### src/rtl/imm_shift_sequencer_pkg.sv
// Shared encodings for the serial immediate-shift sequencer.
// Mode and state enums plus the fixed LUI shift distance.
package imm_shift_sequencer_pkg;

  typedef enum logic [1:0] {
    MODE_LUI  = 2'b00,
    MODE_SLL  = 2'b01,
    MODE_SLLS = 2'b10,
    MODE_SRL  = 2'b11
  } mode_e;

  typedef enum logic [1:0] {
    IDLE  = 2'b00,
    SHIFT = 2'b01,
    DONE  = 2'b10
  } state_e;

  localparam int LUI_SHAMT = 16;

endpackage

### src/rtl/imm_shift_sequencer_extend.sv
// Zero/sign extension of an immediate to the datapath width.
// Purely combinational; no handshake.
module imm_extend #(
  parameter int IMM_W  = 16,
  parameter int DATA_W = 32
) (
  input  logic [IMM_W-1:0]  imm_i,
  input  logic              sign_i,
  output logic [DATA_W-1:0] ext_o
);

  assign ext_o = {{(DATA_W-IMM_W){sign_i & imm_i[IMM_W-1]}}, imm_i};

endmodule

### src/rtl/imm_shift_sequencer.sv
// Serial immediate shifter: one bit per clock, result valid N cycles after accept.
// Result held stable in DONE until res_ready; abort returns to IDLE without counting.
module imm_shift_sequencer
  import imm_shift_sequencer_pkg::*;
#(
  parameter int IMM_W   = 16,
  parameter int DATA_W  = 32,
  parameter int SHAMT_W = 5,
  parameter int CNT_W   = 8
) (
  input  logic               clk,
  input  logic               rst_n,
  input  logic               start_valid,
  output logic               start_ready,
  input  logic [IMM_W-1:0]   imm,
  input  logic [1:0]         mode,
  input  logic [SHAMT_W-1:0] shamt,
  input  logic               abort,
  output logic               res_valid,
  input  logic               res_ready,
  output logic [DATA_W-1:0]  res_data,
  output logic               busy,
  output logic [CNT_W-1:0]   done_count
);

  state_e             state_q;
  logic [DATA_W-1:0]  acc_q;
  logic [SHAMT_W-1:0] cnt_q;
  logic               dir_right_q;
  logic [CNT_W-1:0]   done_cnt_q;

  logic [DATA_W-1:0]  ext_d;
  logic [SHAMT_W-1:0] cnt_d;

  imm_extend #(
    .IMM_W  (IMM_W),
    .DATA_W (DATA_W)
  ) u_extend (
    .imm_i  (imm),
    .sign_i (mode == MODE_SLLS),
    .ext_o  (ext_d)
  );

  assign cnt_d = (mode == MODE_LUI) ? SHAMT_W'(LUI_SHAMT) : shamt;

  always_ff @(posedge clk or negedge rst_n) begin
    if (!rst_n) begin
      state_q     <= IDLE;
      acc_q       <= '0;
      cnt_q       <= '0;
      dir_right_q <= 1'b0;
      done_cnt_q  <= '0;
    end else begin
      case (state_q)
        IDLE: begin
          if (start_valid) begin
            acc_q       <= ext_d;
            cnt_q       <= cnt_d;
            dir_right_q <= (mode == MODE_SRL);
            state_q     <= (cnt_d != '0) ? SHIFT : DONE;
          end
        end
        SHIFT: begin
          // acc is left as-is on abort; the next accept overwrites it
          if (abort) begin
            state_q <= IDLE;
          end else begin
            acc_q <= dir_right_q ? (acc_q >> 1) : (acc_q << 1);
            cnt_q <= cnt_q - SHAMT_W'(1);
            if (cnt_q == SHAMT_W'(1)) begin
              state_q <= DONE;
            end
          end
        end
        DONE: begin
          if (res_ready) begin
            done_cnt_q <= done_cnt_q + CNT_W'(1);
            state_q    <= IDLE;
          end else if (abort) begin
            state_q <= IDLE;
          end
        end
        default: state_q <= IDLE;
      endcase
    end
  end

  assign start_ready = (state_q == IDLE);
  assign busy        = (state_q != IDLE);
  assign res_valid   = (state_q == DONE);
  assign res_data    = acc_q;
  assign done_count  = done_cnt_q;

endmodule

### config.mk
export PLATFORM = ihp-sg13g2
export DESIGN_NAME = imm_shift_sequencer
export DESIGN_NICKNAME = d
export VERILOG_FILES = /design/src/rtl/imm_shift_sequencer_pkg.sv /design/src/rtl/imm_shift_sequencer_extend.sv /design/src/rtl/imm_shift_sequencer.sv
export SDC_FILE = /design/constraint.sdc
export NUM_CORES = 1
export LEC_CHECK = 0
export BUFFER_PORTS_ARGS = -buffer_cell sg13g2_buf_2
export CAP_MARGIN = 20
export CORE_UTILIZATION = 25
export DETAILED_ROUTE_END_ITERATION = 16
export HOLD_SLACK_MARGIN = 0.15
export PLACE_DENSITY = 0.51
export SKIP_CTS_REPAIR_TIMING = 1
export SLEW_MARGIN = 20
export SYNTH_ARGS = -nofsm -noshare
export SYNTH_HDL_FRONTEND = slang
export SYNTH_SLANG_ARGS = --single-unit
### constraint.sdc
create_clock -name clk -period 1.18 [get_ports clk]
set_input_delay 0.236 -clock clk [delete_from_list [all_inputs] [get_ports clk]]
set_output_delay 0.236 -clock clk [all_outputs]
set_load 0.02 [all_outputs]
==> results.toml <==
[detailed_routing]
wirelength_metal2_um = 4964
vias = 2272
wl_metal3_um = 5348
via_per_inst = 5.963
route.detailed.drc = 0
top_layer = "Metal4"
firstDrtPassIters = 4
antenna_left = 0
drt-total-wl_um = 10360
drtIter0Drc = 96
wl_per_cell_um = 27.20
wl_metal4_um = 51

[power_and_ir_drop]
p_leak_nw = 841.8
power_density_mw_per_mm2 = 1096
irDropWorstVdd_mv = 6.096

[placed_design]
post-place-ws_ps = 99.06
postPlaceCellArea_mm2 = 0.005639
gp_congestion = 0.5354
dp_hpwl_um = 8383
numPortBuffers = 70
placed_cells = 373

[critical_path]
crit_arrival_ps = 1180
cp-start-kind = "register"
worstPathMaxFanout = 8
crit_buf_inv = 2
critPathRequiredTime_ps = 1280
critPathKind = "register to register"
crit_path_max_incr_delay_ps = 260
slowest_stage = "dfrbpq_1"
endpoint_kind = "register"
crit_chain = "nor2b_2 > buf_4 > buf_2 > a21oi_1 > o21ai_1"
cpLargestDelayFamily = "buffers and inverters"

[clocking]
clk_pin_slew_ps = 50
cts_buffers = 9
cts_sinks = 48
cts_htree_levels = 3
cts_root_buf = "buf_4"
clk_latency_ps = 230
cts_buffer_depth = 2
cts_tree = "done"

[floorplan]
die_area_mm2 = 0.03025
pin_count = 71
start_util_pct = 25.65
die_h_um = 173.9
rows = 36
coreArea_mm2 = 0.01881
die_w_um = 173.9
taps = 0

[timing]
finalSetupViolCount = 0
slew_viol_final = 0
setup_slack_ps = 99.18
tns_ps = 0
holdWs_ps = 199.9
grt_setup_unrepaired = "false"
fmax_ghz = 0.9252
finalHoldViolCount = 0
maxSlewHeadroom_pct = 88.03
worst_pin_slew_ps = 300.0
fin_worst_skew_ps = 4.899
drv_fanout = 0
finalCritPeriodShare_pct = 91.59
min_period_ps = 1081

[global_routing]
grt_overflow = 0
antenna_found_initial = 0
grt_util_all_layers_pct = 4.702
grt_first_pass_wirelength_um = 16110
grt_pass1_vias = 2476
grt_start_max_net_pins = 9

[layout]
final.fill_count = 1271
diodes = 0
fin_area_mm2 = 0.005764
seq_area_mm2 = 0.002353
drive_gt1_share_pct = 25.98
nNetsFinal = 411
synthToLayoutAreaGrowth_pct = 19.48
multi_input_area_mm2 = 0.002223
final_cells = 381

[yosys]
ys_seq_elements = 48
avgSynthCellArea_um2 = 17.11
syn_nets = 310
yosys.area.top_type = "dfrbpq_1"
yosys-top-cells-area = "dfrbpq_1 (49%), mux2_1 (11%), a21oi_1 (7.1%)"
ys_seq_area_share_pct = 48.74
synthFlopType = "dfrbpq_1"
yosysUniqueCellTypes = 25
yosysWarnings = 1
syn_area_mm2 = 0.004824
yosys.area.top_type_share_pct = 48.74
synthCells = 282

[status]
status = "completed"

[flow_run]
cap_viol_max_count = 0

[hold_path]
hold_class = "input pin to register"
synth_stat cells (2+ instances only):
master and n:
nor4_1 4, inv_1 3, buf_8 4, nand3b_1 2, xor2_1 2, mux2_1 30
and4_1 3, nand4_1 2, dfrbpq_1 48, a21oi_1 38, nand2b_1 4, a21o_1 5
nand2_1 42, nand3_1 5, buf_1 6, buf_2 9, a22oi_1 4, nor2_1 6
nor2b_2 2, nor2b_1 16, xnor2_1 6, o21ai_1 38
sequential cells by signal (all words and copies together) (netlist names):
| register | flops |
|---|---|
| res_data | 32 |
| cnt_q | 5 |
| state_q | 2 |
| done_count | 8 |
| dir_right_q | 1 |
logic make-up after synthesis:
kind of cell | synth area share (%)
and+or+nand+nor | 15.57
AOI/OAI and AO/OA | 16.81
DFF | 48.74
muxes | 11.28
buffers and inverters | 5.190
xor gates and xnor gates | 2.407
tightest hold or removal path, stage by stage:
cell and delay, ps:
buf_2 70, nand3b_1 50, o21ai_1 50
per-layer routing:
| metal | track usage (%) | vias up |
|---|---|---|
| Metal5 | 0 | - |
| Metal2 | 10.13 | 1031 |
| Metal4 | 0 | 0 |
| Metal3 | 8.759 | 18 |
| Metal1 | - | 1223 |
final cells by class:
type	count	share of cell area, %
timing repair buffer	110	18.07
inverter	3	0.2833
multi-input combinational	211	38.56
clock buffer	9	2.266
sequential	48	40.82
where the power goes:
group | total (W) | internal, W | switching [W]
registers | 0.00339 | 0.00300 | 0.000384
logic | 0.00230 | 0.00112 | 0.00118
clock network | 0.000632 | 0.000281 | 0.000351
final timing paths:
path,from,end,slack [ps],cells after the start
max,state_q[0],res_data[18],100,5
min,shamt[0],cnt_q[0],200,3
max reg2reg,state_q[0],res_data[18],100,5
min reg2reg,done_count[7],done_count[7],290,1
max in group asynchronous,rst_n,res_data[14],620,3
min in group asynchronous,rst_n,state_q[0],250,1
cell usage in the layout (no fill, tap or decap), types with 5 or more instances in the layout:
master | netlist | final
buf_2 | 9 | 77
dfrbpq_1 | 48 | 47
nand2_1 | 42 | 42
a21oi_1 | 38 | 38
o21ai_1 | 38 | 38
mux2_1 | 30 | 30
buf_1 | 6 | 25
nor2b_1 | 16 | 16
buf_4 | 1 | 12
nor2_1 | 6 | 6
xnor2_1 | 6 | 6
a21o_1 | 5 | 5
nand3_1 | 5 | 5
buf_8 | 4 | 5
through the flow:
stage	power, W	util, %
3_3_place_gp	0.005727	29.98
4_1_cts	0.006390	30.67
2_1_floorplan	0.004874	-
5_1_grt	0.006705	30.64
6_report	0.006319	30.64
3_5_place_dp	0.005753	29.98
(Power assumes the default switching activity.)
